The PDK used here is IHP SG13G2 with a modified .lib file: the timing, capacitance and power values were changed, while the .lef, .gds and wire RC files are unchanged. All results below are for the modified .lib, and differ from what the original PDK gives.

<file path="src/rtl/rv64_div_unit.sv">
// Multi-cycle RV64M DIV/DIVU/REM/REMU (+W) unit, radix-2 restoring, one quotient bit per cycle.
// Latency: out_valid at accept+N+3 (N=64, or 32 for W ops); accept+2 for divide-by-zero/overflow.
// Backpressure: in_ready only in IDLE; result/out_valid held in DONE until out_ready; kill aborts.
// Ports: clk/reset; in_valid/in_ready with operand_a, operand_b, div_op, word_op; kill;
//        out_valid/out_ready with result; busy.
// Build option: DIV_EARLY_OUT_EN skips CALC when |dividend| < |divisor|.
module rv64_div_unit #(
    parameter int XLEN = 64
) (
    input  logic            clk,
    input  logic            reset,
    input  logic            in_valid,
    output logic            in_ready,
    input  logic [XLEN-1:0] operand_a,
    input  logic [XLEN-1:0] operand_b,
    input  logic [1:0]      div_op,
    input  logic            word_op,
    input  logic            kill,
    output logic            out_valid,
    input  logic            out_ready,
    output logic [XLEN-1:0] result,
    output logic            busy
);
    typedef enum logic [2:0] {IDLE, PREP, CALC, FIX, DONE} state_t;

    state_t      state_q, state_d;
    logic [63:0] a_q, a_d, b_q, b_d;
    logic [1:0]  op_q, op_d;
    logic        word_q, word_d;
    logic [63:0] rem_q, rem_d, quo_q, quo_d, dvs_q, dvs_d;
    logic [6:0]  cnt_q, cnt_d;
    logic        qneg_q, qneg_d, rneg_q, rneg_d;
    logic        out_valid_q, out_valid_d;
    logic [63:0] result_q, result_d;

    // Operand conditioning, evaluated from the latched request (used in PREP).
    logic        sgn, a_neg, b_neg, div_zero, ovf, early;
    logic [63:0] ext_a, ext_b, mag_a, mag_b, min_val;
    logic [64:0] rem_sh, diff;
    logic [63:0] q_fix, r_fix, pick;

    function automatic logic [63:0] sext32(input logic [31:0] v);
        return {{32{v[31]}}, v};
    endfunction

    assign sgn      = ~op_q[0];
    assign ext_a    = word_q ? {{32{sgn & a_q[31]}}, a_q[31:0]} : a_q;
    assign ext_b    = word_q ? {{32{sgn & b_q[31]}}, b_q[31:0]} : b_q;
    assign a_neg    = sgn & ext_a[63];
    assign b_neg    = sgn & ext_b[63];
    assign mag_a    = a_neg ? (64'd0 - ext_a) : ext_a;
    assign mag_b    = b_neg ? (64'd0 - ext_b) : ext_b;
    assign min_val  = word_q ? 64'hFFFF_FFFF_8000_0000 : 64'h8000_0000_0000_0000;
    assign div_zero = (ext_b == 64'd0);
    assign ovf      = sgn & (ext_a == min_val) & (ext_b == '1);
`ifdef DIV_EARLY_OUT_EN
    assign early    = ~div_zero & (mag_a < mag_b);
`else
    assign early    = 1'b0;
`endif

    // One restoring step: shift in the next dividend bit and trial-subtract the divisor.
    assign rem_sh = {rem_q, quo_q[63]};
    assign diff   = rem_sh - {1'b0, dvs_q};

    assign q_fix = qneg_q ? (64'd0 - quo_q) : quo_q;
    assign r_fix = rneg_q ? (64'd0 - rem_q) : rem_q;

    always_comb begin
        state_d     = state_q;
        a_d         = a_q;
        b_d         = b_q;
        op_d        = op_q;
        word_d      = word_q;
        rem_d       = rem_q;
        quo_d       = quo_q;
        dvs_d       = dvs_q;
        cnt_d       = cnt_q;
        qneg_d      = qneg_q;
        rneg_d      = rneg_q;
        out_valid_d = 1'b0;
        result_d    = result_q;
        pick        = 64'd0;
        case (state_q)
            IDLE: begin
                if (in_valid) begin
                    a_d     = operand_a;
                    b_d     = operand_b;
                    op_d    = div_op;
                    word_d  = word_op;
                    state_d = PREP;
                end
            end
            PREP: begin
                if (div_zero || ovf || early) begin
                    // quotient/remainder pair for the short-circuit cases
                    if (div_zero)
                        pick = op_q[1] ? ext_a : '1;
                    else if (ovf)
                        pick = op_q[1] ? 64'd0 : ext_a;
                    else
                        pick = op_q[1] ? ext_a : 64'd0;
                    result_d = word_q ? sext32(pick[31:0]) : pick;
                    state_d  = DONE;
                end else begin
                    rem_d   = 64'd0;
                    // W dividends sit in the top half so the MSB-first shift sees them first.
                    quo_d   = word_q ? {mag_a[31:0], 32'd0} : mag_a;
                    dvs_d   = mag_b;
                    cnt_d   = word_q ? 7'd32 : 7'd64;
                    qneg_d  = a_neg ^ b_neg;
                    rneg_d  = a_neg;
                    state_d = CALC;
                end
            end
            CALC: begin
                if (!diff[64]) begin
                    rem_d = diff[63:0];
                    quo_d = {quo_q[62:0], 1'b1};
                end else begin
                    rem_d = rem_sh[63:0];
                    quo_d = {quo_q[62:0], 1'b0};
                end
                cnt_d = cnt_q - 7'd1;
                if (cnt_q == 7'd1)
                    state_d = FIX;
            end
            FIX: begin
                pick     = op_q[1] ? r_fix : q_fix;
                result_d = word_q ? sext32(pick[31:0]) : pick;
                state_d  = DONE;
            end
            DONE: begin
                // out_valid is registered one cycle after entering DONE.
                out_valid_d = 1'b1;
                if (out_valid_q && out_ready) begin
                    out_valid_d = 1'b0;
                    state_d     = IDLE;
                end
            end
            default: state_d = IDLE;
        endcase
        // Flush wins over accept and over the output handshake.
        if (kill) begin
            state_d     = IDLE;
            out_valid_d = 1'b0;
            if (state_q == IDLE) begin
                a_d    = a_q;
                b_d    = b_q;
                op_d   = op_q;
                word_d = word_q;
            end
        end
    end

    always_ff @(posedge clk or posedge reset) begin
        if (reset) begin
            state_q     <= IDLE;
            a_q         <= '0;
            b_q         <= '0;
            op_q        <= '0;
            word_q      <= 1'b0;
            rem_q       <= '0;
            quo_q       <= '0;
            dvs_q       <= '0;
            cnt_q       <= '0;
            qneg_q      <= 1'b0;
            rneg_q      <= 1'b0;
            out_valid_q <= 1'b0;
            result_q    <= '0;
        end else begin
            state_q     <= state_d;
            a_q         <= a_d;
            b_q         <= b_d;
            op_q        <= op_d;
            word_q      <= word_d;
            rem_q       <= rem_d;
            quo_q       <= quo_d;
            dvs_q       <= dvs_d;
            cnt_q       <= cnt_d;
            qneg_q      <= qneg_d;
            rneg_q      <= rneg_d;
            out_valid_q <= out_valid_d;
            result_q    <= result_d;
        end
    end

    assign in_ready  = (state_q == IDLE);
    assign busy      = (state_q != IDLE);
    assign out_valid = out_valid_q;
    assign result    = result_q;
endmodule

</file>
<file path="config.mk">
export PLATFORM = ihp-sg13g2
export DESIGN_NAME = rv64_div_unit
export DESIGN_NICKNAME = d
export VERILOG_FILES = /design/src/rtl/rv64_div_unit.sv
export SDC_FILE = /design/constraint.sdc
export NUM_CORES = 2
export LEC_CHECK = 0
export BUFFER_PORTS_ARGS = -buffer_cell sg13g2_buf_2
export CAP_MARGIN = 20
export CORE_MARGIN = 18
export CORE_UTILIZATION = 60
export DETAILED_ROUTE_END_ITERATION = 8
export LIB_FILES = /design/modified/sg13g2_stdcell_typ_1p20V_25C.lib
export PLACE_DENSITY = 0.8
export SLEW_MARGIN = 0
export SYNTH_ARGS = -nofsm -noshare
export SYNTH_HDL_FRONTEND = slang
export SYNTH_SLANG_ARGS = --single-unit
export TNS_END_PERCENT = 10
</file>
<file path="constraint.sdc">
create_clock -name clk -period 27.1 [get_ports clk]
set_input_delay 1.355 -clock clk [delete_from_list [all_inputs] [get_ports clk]]
set_output_delay 1.355 -clock clk [all_outputs]
set_load 0.01 [all_outputs]
</file>
<file path="ihp-sg13g2_excerpts/config.mk">
# From ihp-sg13g2/config.mk (excerpt)
# The design's config.mk overrides what is set with ?=.
export DONT_USE_CELLS += \
sg13g2_lgcp_1 \
sg13g2_sighold \
sg13g2_slgcp_1 \
sg13g2_dfrbp_2
export IO_PLACER_V ?= Metal2
export IO_PLACER_H ?= Metal3
export MIN_ROUTING_LAYER    ?= Metal2
export MAX_ROUTING_LAYER    ?= Metal5
</file>
<file path="ihp-sg13g2_excerpts/tech.lef">
# From ihp-sg13g2/lef/sg13g2_tech.lef (excerpt)
LAYER Metal2
  TYPE ROUTING ;
  DIRECTION VERTICAL ;
  PITCH 0.48 ;
  WIDTH 0.20 ;
END Metal2
LAYER Metal3
  TYPE ROUTING ;
  DIRECTION HORIZONTAL ;
  PITCH 0.42 ;
  WIDTH 0.20 ;
END Metal3
LAYER Metal4
  TYPE ROUTING ;
  DIRECTION VERTICAL ;
  PITCH 0.48 ;
  WIDTH 0.20 ;
END Metal4
LAYER Metal5
  TYPE ROUTING ;
  DIRECTION HORIZONTAL ;
  PITCH 0.42 ;
  WIDTH 0.20 ;
END Metal5
# From ihp-sg13g2/lef/sg13g2_stdcell.lef (excerpt)
SITE CoreSite
  CLASS CORE ;
  SIZE 0.48 BY 3.78 ;
END CoreSite
</file>
<file path="ihp-sg13g2_excerpts/setRC.tcl">
# From ihp-sg13g2/setRC.tcl (excerpt)
# Resistance in kohm and capacitance in pF, per um of wire. Final timing uses extracted values instead.
set_layer_rc -layer Metal2 -resistance 2.53519E-03 -capacitance 1.69121E-04
set_layer_rc -layer Metal3 -resistance 1.54329E-03 -capacitance 1.82832E-04
set_layer_rc -layer Metal4 -resistance 6.31424E-04 -capacitance 1.66454E-04
set_layer_rc -layer Metal5 -resistance 6.84051E-04 -capacitance 8.57431E-05
set_wire_rc -signal -resistance 2.07259E-03 -capacitance 1.73072E-04
set_wire_rc -clock -resistance 2.48603E-03 -capacitance 1.44812E-04
</file>
<file path="ihp-sg13g2_excerpts/modified/cells.lib">
/* Modified .lib (not the original IHP SG13G2 values) */
/* Excerpt of the modified library that the flow read. Cells: for some kinds of gate, the type with
   the most total area after synthesis. Some cells of the worst setup path after layout are
   included. Delay tables are given for some arcs of that path, cut to the rows and columns near its
   slews and loads. Further tables are examples, with their first few index points only. Everything
   else is left out. */
/* /design/modified/sg13g2_stdcell_typ_1p20V_25C.lib (modified) */
library (sg13g2_stdcell_typ_1p20V_25C) {
  delay_model : table_lookup;
  capacitive_load_unit (1,pf);
  leakage_power_unit : "1pW";
  time_unit : "1ns";
  voltage_unit : "1V";
  nom_voltage : 1.2;
  power_lut_template (POWER_7x7ds1) {
    variable_1 : input_transition_time;
    variable_2 : total_output_net_capacitance;
  }
  lu_table_template (TIMING_DELAY_7x7ds1) {
    variable_1 : input_net_transition;
    variable_2 : total_output_net_capacitance;
  }
  power_lut_template (passive_POWER_7x1ds1) {
    variable_1 : input_transition_time;
  }
  cell (sg13g2_a21oi_1) {
    area : 9.072;
    cell_leakage_power : 44.646;
    pin (Y) {
      direction : "output";
      function : "!((A1*A2)+B1)";
      max_capacitance : 0.3;
      timing () {
        related_pin : "A1";
        timing_sense : negative_unate;
        timing_type : combinational;
        cell_rise (TIMING_DELAY_7x7ds1) {
          index_1 ("0.0186, 0.0966, 0.174");
          index_2 ("0.001, 0.0234");
          values ( \
            "0.0769327, 0.293073", \
            "0.119142, 0.346306", \
            "0.142248, 0.391061" \
          );
        }
      }
    }
    pin (A1) {
      direction : "input";
      capacitance : 0.00247141;
    }
    pin (A2) {
      direction : "input";
      capacitance : 0.00250058;
    }
    pin (B1) {
      direction : "input";
      capacitance : 0.0023602;
    }
  }
  cell (sg13g2_and2_1) {
    area : 9.072;
    cell_leakage_power : 96.327;
    pin (X) {
      direction : "output";
      function : "(A*B)";
      max_capacitance : 0.3;
      timing () {
        related_pin : "A";
        timing_sense : positive_unate;
        timing_type : combinational;
        cell_rise (TIMING_DELAY_7x7ds1) {
          index_1 ("0.0186, 0.0966");
          index_2 ("0.001, 0.0234");
          values ( \
            "0.0629826, 0.128328", \
            "0.0935628, 0.159833" \
          );
        }
      }
    }
    pin (A) {
      direction : "input";
      capacitance : 0.0021866;
    }
    pin (B) {
      direction : "input";
      capacitance : 0.00218106;
    }
  }
  cell (sg13g2_buf_1) {
    area : 7.2576;
    cell_leakage_power : 45.23;
    pin (X) {
      direction : "output";
      function : "A";
      max_capacitance : 0.3;
      timing () {
        related_pin : "A";
        timing_sense : positive_unate;
        timing_type : combinational;
        cell_fall (TIMING_DELAY_7x7ds1) {
          index_1 ("0.0186, 0.0966, 0.174, 0.3294, 0.6408, 1.263");
          index_2 ("0.001, 0.0234, 0.039, 0.0648");
          values ( \
            "0.0974919, 0.199598, 0.264132, 0.370311", \
            "0.15814, 0.262952, 0.327607, 0.433871", \
            "0.195029, 0.302408, 0.367266, 0.473813", \
            "0.245541, 0.35999, 0.424671, 0.531337", \
            "0.312039, 0.438953, 0.5037, 0.610112", \
            "0.392764, 0.541878, 0.608977, 0.716089" \
          );
        }
      }
    }
    pin (A) {
      direction : "input";
      capacitance : 0.00251236;
    }
  }
  cell (sg13g2_dfrbpq_1) {
    area : 48.9888;
    cell_leakage_power : 367.572;
    pin (Q) {
      direction : "output";
      function : "IQ";
      max_capacitance : 0.3;
      timing () {
        related_pin : "CLK";
        timing_sense : non_unate;
        timing_type : rising_edge;
        cell_fall (TIMING_DELAY_7x7ds1) {
          index_1 ("0.0186, 0.0966, 0.174");
          index_2 ("0.0234, 0.039");
          values ( \
            "0.355501, 0.414343", \
            "0.41965, 0.478725", \
            "0.462582, 0.521592" \
          );
        }
      }
    }
    pin (CLK) {
      direction : "input";
      capacitance : 0.00337901;
      internal_power () {
        rise_power (passive_POWER_7x1ds1) {
          index_1 ("0.0186, 0.0966, 0.174");
          values ( \
            "0.0202156, 0.0195087, 0.019557" \
          );
        }
      }
    }
    pin (D) {
      direction : "input";
      capacitance : 0.00173194;
    }
    pin (RESET_B) {
      direction : "input";
      capacitance : 0.00620573;
    }
    ff (IQ,IQN) {
      clear : "RESET_B'";
      clocked_on : "CLK";
      next_state : "D";
    }
  }
  cell (sg13g2_inv_1) {
    area : 5.4432;
    cell_leakage_power : 29.6115;
    pin (Y) {
      direction : "output";
      function : "!(A)";
      max_capacitance : 0.3;
      timing () {
        related_pin : "A";
        timing_sense : negative_unate;
        timing_type : combinational;
        cell_rise (TIMING_DELAY_7x7ds1) {
          index_1 ("0.0186, 0.0966");
          index_2 ("0.001, 0.0234, 0.039");
          values ( \
            "0.0304358, 0.125647, 0.189643", \
            "0.0589534, 0.188521, 0.255066" \
          );
        }
      }
    }
    pin (A) {
      direction : "input";
      capacitance : 0.00255203;
    }
  }
  cell (sg13g2_mux2_1) {
    area : 18.144;
    cell_leakage_power : 93.6088;
    pin (X) {
      direction : "output";
      function : "(!S*A0)+(S*A1)";
      max_capacitance : 0.3;
      timing () {
        related_pin : "A0";
        timing_sense : positive_unate;
        timing_type : combinational;
        cell_rise (TIMING_DELAY_7x7ds1) {
          index_1 ("0.0186, 0.0966");
          index_2 ("0.001, 0.0234, 0.039");
          values ( \
            "0.104202, 0.197346, 0.255893", \
            "0.151042, 0.244625, 0.3033" \
          );
        }
      }
    }
    pin (A0) {
      direction : "input";
      capacitance : 0.00255811;
    }
    pin (A1) {
      direction : "input";
      capacitance : 0.00265384;
    }
    pin (S) {
      direction : "input";
      capacitance : 0.00464629;
    }
  }
  cell (sg13g2_nand2_1) {
    area : 7.2576;
    cell_leakage_power : 62.5591;
    pin (Y) {
      direction : "output";
      function : "!(A*B)";
      max_capacitance : 0.3;
      timing () {
        related_pin : "B";
        timing_sense : negative_unate;
        timing_type : combinational;
        cell_fall (TIMING_DELAY_7x7ds1) {
          index_1 ("0.174, 0.3294, 0.6408");
          index_2 ("0.0234, 0.039, 0.0648");
          values ( \
            "0.294539, 0.396003, 0.556453", \
            "0.371379, 0.485541, 0.657285", \
            "0.490943, 0.631569, 0.829935" \
          );
        }
      }
    }
    pin (A) {
      direction : "input";
      capacitance : 0.00259734;
    }
    pin (B) {
      direction : "input";
      capacitance : 0.00268031;
    }
  }
  cell (sg13g2_nor2_1) {
    area : 7.2576;
    cell_leakage_power : 63.0219;
    pin (Y) {
      direction : "output";
      function : "!(A+B)";
      max_capacitance : 0.3;
    }
    pin (A) {
      direction : "input";
      capacitance : 0.00258458;
    }
    pin (B) {
      direction : "input";
      capacitance : 0.0024812;
    }
  }
  cell (sg13g2_nor4_2) {
    area : 21.7728;
    pin (Y) {
      direction : "output";
      function : "!(A+B+C+D)";
      max_capacitance : 0.6;
      timing () {
        related_pin : "B";
        timing_sense : negative_unate;
        timing_type : combinational;
        cell_rise (TIMING_DELAY_7x7ds1) {
          index_1 ("0.0966, 0.174, 0.3294");
          index_2 ("0.001, 0.0468, 0.078");
          values ( \
            "0.144949, 0.448699, 0.65207", \
            "0.163112, 0.472056, 0.675858", \
            "0.188139, 0.516348, 0.721246" \
          );
        }
      }
      timing () {
        related_pin : "D";
        timing_sense : negative_unate;
        timing_type : combinational;
        cell_rise (TIMING_DELAY_7x7ds1) {
          index_1 ("0.174, 0.3294, 0.6408");
          index_2 ("0.001, 0.0468, 0.078");
          values ( \
            "0.114851, 0.43212, 0.635889", \
            "0.14235, 0.495429, 0.700409", \
            "0.182711, 0.608619, 0.828661" \
          );
        }
      }
    }
    pin (A) {
      direction : "input";
      capacitance : 0.00489505;
    }
    pin (B) {
      direction : "input";
      capacitance : 0.00485959;
    }
    pin (C) {
      direction : "input";
      capacitance : 0.00482125;
    }
    pin (D) {
      direction : "input";
      capacitance : 0.00470387;
    }
  }
  cell (sg13g2_o21ai_1) {
    area : 9.072;
    cell_leakage_power : 70.9184;
    pin (Y) {
      direction : "output";
      function : "!((A1+A2)*B1)";
      max_capacitance : 0.3;
      timing () {
        related_pin : "A1";
        timing_sense : negative_unate;
        timing_type : combinational;
        cell_rise (TIMING_DELAY_7x7ds1) {
          index_1 ("0.0966, 0.174, 0.3294, 0.6408");
          index_2 ("0.001, 0.0234");
          values ( \
            "0.161139, 0.432694", \
            "0.192464, 0.479563", \
            "0.236904, 0.56534", \
            "0.299235, 0.708166" \
          );
        }
      }
      internal_power () {
        related_pin : "B1";
        rise_power (POWER_7x7ds1) {
          index_1 ("0.0186, 0.0966, 0.174");
          index_2 ("0.001, 0.0234, 0.039");
          values ( \
            "0.00186423, 0.00242956, 0.00242117", \
            "0.00169541, 0.00216974, 0.00221264", \
            "0.00185863, 0.00201051, 0.0021606" \
          );
        }
      }
    }
    pin (A1) {
      direction : "input";
      capacitance : 0.0032704;
    }
    pin (A2) {
      direction : "input";
      capacitance : 0.00324038;
    }
    pin (B1) {
      direction : "input";
      capacitance : 0.00311334;
    }
  }
  cell (sg13g2_or2_1) {
    area : 9.072;
    cell_leakage_power : 81.5754;
    pin (X) {
      direction : "output";
      function : "(A+B)";
      max_capacitance : 0.3;
      timing () {
        related_pin : "A";
        timing_sense : positive_unate;
        timing_type : combinational;
        cell_rise (TIMING_DELAY_7x7ds1) {
          index_1 ("0.0186, 0.0966, 0.174");
          index_2 ("0.001, 0.0234, 0.039");
          values ( \
            "0.0597487, 0.129681, 0.17572", \
            "0.0991422, 0.16963, 0.215725", \
            "0.124547, 0.195956, 0.242008" \
          );
        }
      }
    }
    pin (A) {
      direction : "input";
      capacitance : 0.00271563;
    }
    pin (B) {
      direction : "input";
      capacitance : 0.00252683;
    }
  }
  cell (sg13g2_xnor2_1) {
    area : 14.5152;
    cell_leakage_power : 105.174;
    pin (Y) {
      direction : "output";
      function : "!(A^B)";
      max_capacitance : 0.3;
      timing () {
        related_pin : "A";
        timing_sense : non_unate;
        timing_type : combinational;
        cell_rise (TIMING_DELAY_7x7ds1) {
          index_1 ("0.0186, 0.0966");
          index_2 ("0.001, 0.0234, 0.039");
          values ( \
            "0.0674512, 0.231155, 0.34267", \
            "0.101603, 0.271043, 0.38301" \
          );
        }
      }
      internal_power () {
        related_pin : "B";
        rise_power (POWER_7x7ds1) {
          index_1 ("0.0186, 0.0966, 0.174");
          index_2 ("0.001, 0.0234");
          values ( \
            "0.00922741, 0.00918906", \
            "0.00883627, 0.00901914", \
            "0.00884274, 0.00903531" \
          );
        }
      }
    }
    pin (A) {
      direction : "input";
      capacitance : 0.00590288;
    }
    pin (B) {
      direction : "input";
      capacitance : 0.00534273;
    }
  }
}
</file>
The following results are with the modified .lib, not the original.
# Use of the excerpt's cells after synthesis
synth_cells_by_type:
  columns: ["cell", "n", "area_um2"]
  rows:
  - ["dfrbpq_1", 400, 19595.5]
  - ["o21ai_1", 484, 4390.8]
  - ["xnor2_1", 243, 3527.2]
  - ["nand2_1", 388, 2815.9]
  - ["mux2_1", 148, 2685.3]
  - ["buf_1", 313, 2271.6]
  - ["a21oi_1", 234, 2122.8]
  - ["nor2_1", 244, 1770.9]
  - ["inv_1", 149, 811.0]
  - ["or2_1", 54, 489.9]
  - ["and2_1", 28, 254.0]
  - ["nor4_2", 8, 174.2]
  - ["other types (27)", 1071, 12136.1]
  - ["all cells", 3764, 53045.4]

# Cell delays on the worst setup path of the routed design
# Loads are pin plus wire capacitance. Wire resistance can move a delay away from a plain table lookup.
layout_launch:
  kind: "flip-flop to flip-flop"
  launch_clock_arrival_ns: 0.6310
layout_path_arcs:
  columns: ["cell", "pins", "edges", "input_wire_delay_ns", "input_slew_ns", "fanout", "load_pF", "arc_delay_ns"]
  rows:
  - ["dfrbpq_1", "CLK->Q", "rise->fall", 0.0000, 0.0513, 6, 0.0315, 0.4127]
  - ["nor4_2", "B->Y", "fall->rise", 0.0003, 0.1731, 3, 0.0161, 0.2647]
  - ["nand4_1", "D->Y", "rise->fall", 0.0003, 0.2164, 4, 0.0196, 0.4377]
  - ["nor4_2", "D->Y", "fall->rise", 0.0002, 0.3721, 3, 0.0118, 0.2332]
  - ["nand4_1", "D->Y", "rise->fall", 0.0001, 0.2145, 3, 0.0141, 0.3670]
  - ["nor4_2", "D->Y", "fall->rise", 0.0002, 0.2862, 4, 0.0171, 0.2549]
  - ["nand4_1", "C->Y", "rise->fall", 0.0002, 0.2442, 5, 0.0344, 0.6335]
  - ["nor4_1", "B->Y", "fall->rise", 0.0010, 0.6036, 4, 0.0265, 0.6228]
  - ["nor3_1", "B->Y", "rise->fall", 0.0010, 0.5674, 3, 0.0124, 0.2128]
  - ["nand2_1", "B->Y", "fall->rise", 0.0001, 0.1627, 8, 0.0413, 0.3268]
  - ["nand2_1", "B->Y", "rise->fall", 0.0006, 0.2963, 7, 0.0392, 0.4672]
  - ["buf_1", "A->X", "fall->fall", 0.0012, 0.4607, 8, 0.0308, 0.4237]
  - ["buf_1", "A->X", "fall->fall", 0.0002, 0.1954, 8, 0.0487, 0.4141]
  - ["buf_1", "A->X", "fall->fall", 0.0020, 0.2888, 7, 0.0382, 0.4058]
  - ["buf_1", "A->X", "fall->fall", 0.0008, 0.2314, 4, 0.0194, 0.3036]
  - ["buf_1", "A->X", "fall->fall", 0.0002, 0.1331, 7, 0.0262, 0.2931]
  - ["buf_1", "A->X", "fall->fall", 0.0005, 0.1630, 8, 0.0292, 0.3208]
  - ["o21ai_1", "A1->Y", "fall->rise", 0.0003, 0.1801, 1, 0.0028, 0.2173]
layout_capture:
  arrival_ns: 7.2522
  required_ns: 27.4654
  path_slack_ns: 20.2132

The following results are with the modified .lib, not the original.
==> impl_metrics.ini <==
[logic_synthesis]
postSynthAreaPerCell_um2 = 14.09
ys_seq_area_share_pct = 36.94
ys.flop_type = dfrbpq_1
synth_top_area_share_pct = 36.94
syn_nets = 3900
synth_top_cell_by_area = dfrbpq_1
synth_area_leaders = dfrbpq_1 (37%), o21ai_1 (8.3%), xnor2_1 (6.6%)
yosys_warnings = 1
syn-cell-area_um2 = 53050
synth-seq-cells = 400
synth_cell_types = 39
synthCells = 3764

[clocking]
clock_path_buffers = 3
cts_tree = built
path_clk_slew_ns = 0.05
clk-insertion-delay-late_ns = 0.64
h-tree-depth = 3
clock_sinks = 400
cts-buffers-inserted = 59
cts_setup_buffers = 0
clockRootBuffer = buf_16
cts_hold_buf = 0
cts_resized = 0

[pwr]
p_leak_nw = 1239
switching_share_pct = 28.80
clkPwrFrac_pct = 13.1
power_density_nw_per_um2 = 80.89
ir_worst_vdd_uv = 1204
power_mw = 4.514
power_frac_comb_pct = 35.1
p_switching_mw = 1.300
intPower_mw = 3.213
seqPwrFrac_pct = 51.8

[hold_path]
hp-class = flip-flop to flip-flop

[drt]
vias = 27280
wl_per_cell_um = 33.01
ant_nets = 0
viasPerCell = 7.031
remaining_drc_errors = 0
drt_wl_total_mm = 128.1
drtIter0Drc = 2442
first_pass_iters = 5

[timing]
min_period_ns = 6.887
fin_setup_tns_ns = 0
rsz0062_at_grt = false
worst_slew_margin_rel_pct = 66.87
slew_violations = 0
worstMarginPinSlew_ns = 0.8308
clock_skew_ns = 0.02286
fmax_mhz = 145.2
setup_viol = 0
drv_fanout = 1
hold_viol_final = 0
fin_crit_sh_pct = 25.41

[die]
start_util_pct = 60.65
die_x_um = 333.3
rows = 78
nWellTaps = 0
dieHeight_um = 333.3
io_pins = 203
die_area_um2 = 111100
core_area_um2 = 87460

[cells_and_area]
layout_common_cells = o21ai_1 (484), dfrbpq_1 (400), nand2_1 (388)
area_delta_synth_final_pct = 5.202
fillCellCount = 4461
final_net_count = 4011
multi_input_area_um2 = 28060
final_cell_area_um2 = 55810
finish.utilization_pct = 63.81
layout-drive-gt1-share_pct = 7.682
final_common_cell = o21ai_1
regArea_um2 = 19600

[global_route]
antenna_found_initial = 0
grt_pass1_vias = 26160
track_usage_pct = 14.67
grt_max_degree = 9
grt_pass1_wl_mm = 190.6
grt-ovfl-total = 0

[worst_setup_path]
critPathMaxStageDelay_ns = 0.63
required_ns = 27.47
end_kind = flip-flop
path_cells = nor4_2 > nand4_1 > nor4_2 > nand4_1 > nor4_2 > nand4_1 > nor4_1 > nor3_1 > nand2_1 > nand2_1 > buf_1 > buf_1 > buf_1 > buf_1 > buf_1 > buf_1 > o21ai_1
crit_type = flip-flop to flip-flop
cp_max_fo = 8
path_buf_inv = 6
crit_slowest_cell = nand4_1
worstSetupStartpointType = flip-flop
cpMostUsedCell = buf_1
worst-endpoint-arrival_ns = 7.25
crit_family = simple AND/OR/NAND/NOR gates

[place]
gp_congestion = 0.6346
port_buffers = 202
dpl-instance-area_um2 = 52860
hpwlAfterDp_mm = 103.5

[run_status]
violations = fanout limit
status = finished with violations

[run]
drv_cap = 0
==> cells in the mapped netlist, drive strengths merged, types with 5 or more instances <==
cell / count
nor2b: 77
o21ai: 484
nand3b: 18
a22oi: 106
xnor2: 243
nor4: 51
xor2: 85
nand2: 391
nor2: 247
dfrbpq: 400
and2: 28
nand2b: 96
or2: 54
buf: 504
and3: 19
inv: 149
or4: 29
nand3: 95
and4: 5
a21o: 45
mux2: 148
a21oi: 244
or3: 23
nand4: 43
nor3: 130
a221oi: 46
==> worst reg2reg max path: cells and delay by family (launching register included) <==
family / cells / stage delay (ns)
flip-flops: 1 / 0.41
buffers and inverters: 6 / 2.15
AND/OR/NAND/NOR: 10 / 3.82
AO/OA/AOI/OAI: 1 / 0.22
==> power by group through the flow <==
stage / registers [mW] / clock network [mW] / logic [mW]
floorplan: 2.26 / 0 / 1.40
global placement: 2.34 / 0 / 1.51
detailed placement: 2.35 / 0 / 1.54
CTS: 2.33 / 0.590 / 1.55
global route: 2.36 / 0.611 / 1.72
finish: 2.34 / 0.592 / 1.59
==> path summary, 6_finish.rpt <==
path                       startpoint          to  slack (ns)  depth (start not counted)
setup / recovery               b_q[1]   result[1]       20.21                         17
hold / removal             result[25]  result[25]        0.51                          2
setup reg to reg               b_q[1]   result[1]       20.21                         17
hold reg to reg            result[25]  result[25]        0.51                          2
max in group asynchronous       reset     b_q[26]       21.90                          8
min in group asynchronous       reset   quo_q[63]        2.14                          3
==> layout make-up <==
type,count,area share (%)
antenna,1,0.009753
multi-input combinational,2711,50.28
sequential,400,35.11
inverter,149,1.453
clock buffer,65,5.283
timing repair buffer,554,7.861
==> kinds of logic (layout without fill, tap and decap cells) <==
kind of cell	after synthesis	after routing	share of synthesized area (%)
AND/OR/NAND/NOR	1306	1306	21.51
XOR/XNOR	328	328	8.975
other	0	1	0
AO/OA/AOI/OAI	925	925	17.06
multiplexers	152	152	5.350
buffers and inverters	653	768	10.17
flip-flops	400	400	36.94
==> flip-flops by register name, indices dropped and copies added, names as in the netlist, 3 cells and up <==
signal,cells
dvs_q,64
rem_q,64
a_q,64
result,64
b_q,64
cnt_q,7
state_q,3
quo_q,64
==> per-stage QoR <==
step / worst slack (ns) / hold WS, ns / cells
2_1_floorplan: 11.93 / 0.4695 / 3764
3_3_place_gp: 20.75 / 0.4923 / 3814
3_5_place_dp: 20.59 / 0.4971 / 3814
4_1_cts: 20.49 / 0.5221 / 3879
5_1_grt: 19.89 / 0.5513 / 3879
6_report: 20.21 / 0.5144 / 3880
==> routing by layer <==
| metal | wire length [um] | up-vias | part of all wire (%) | global-route usage (%) |
|---|---|---|---|---|
| Metal5 | 1340 | - | 1.0 | 0.3365 |
| Metal4 | 11380 | 100 | 8.9 | 1.668 |
| Metal3 | 61330 | 1393 | 48 | 25.24 |
| Metal2 | 54010 | 12600 | 42 | 32.17 |
| Metal1 | - | 13190 | - | - |
No activity file was read; power rests on OpenSTA's default activity.
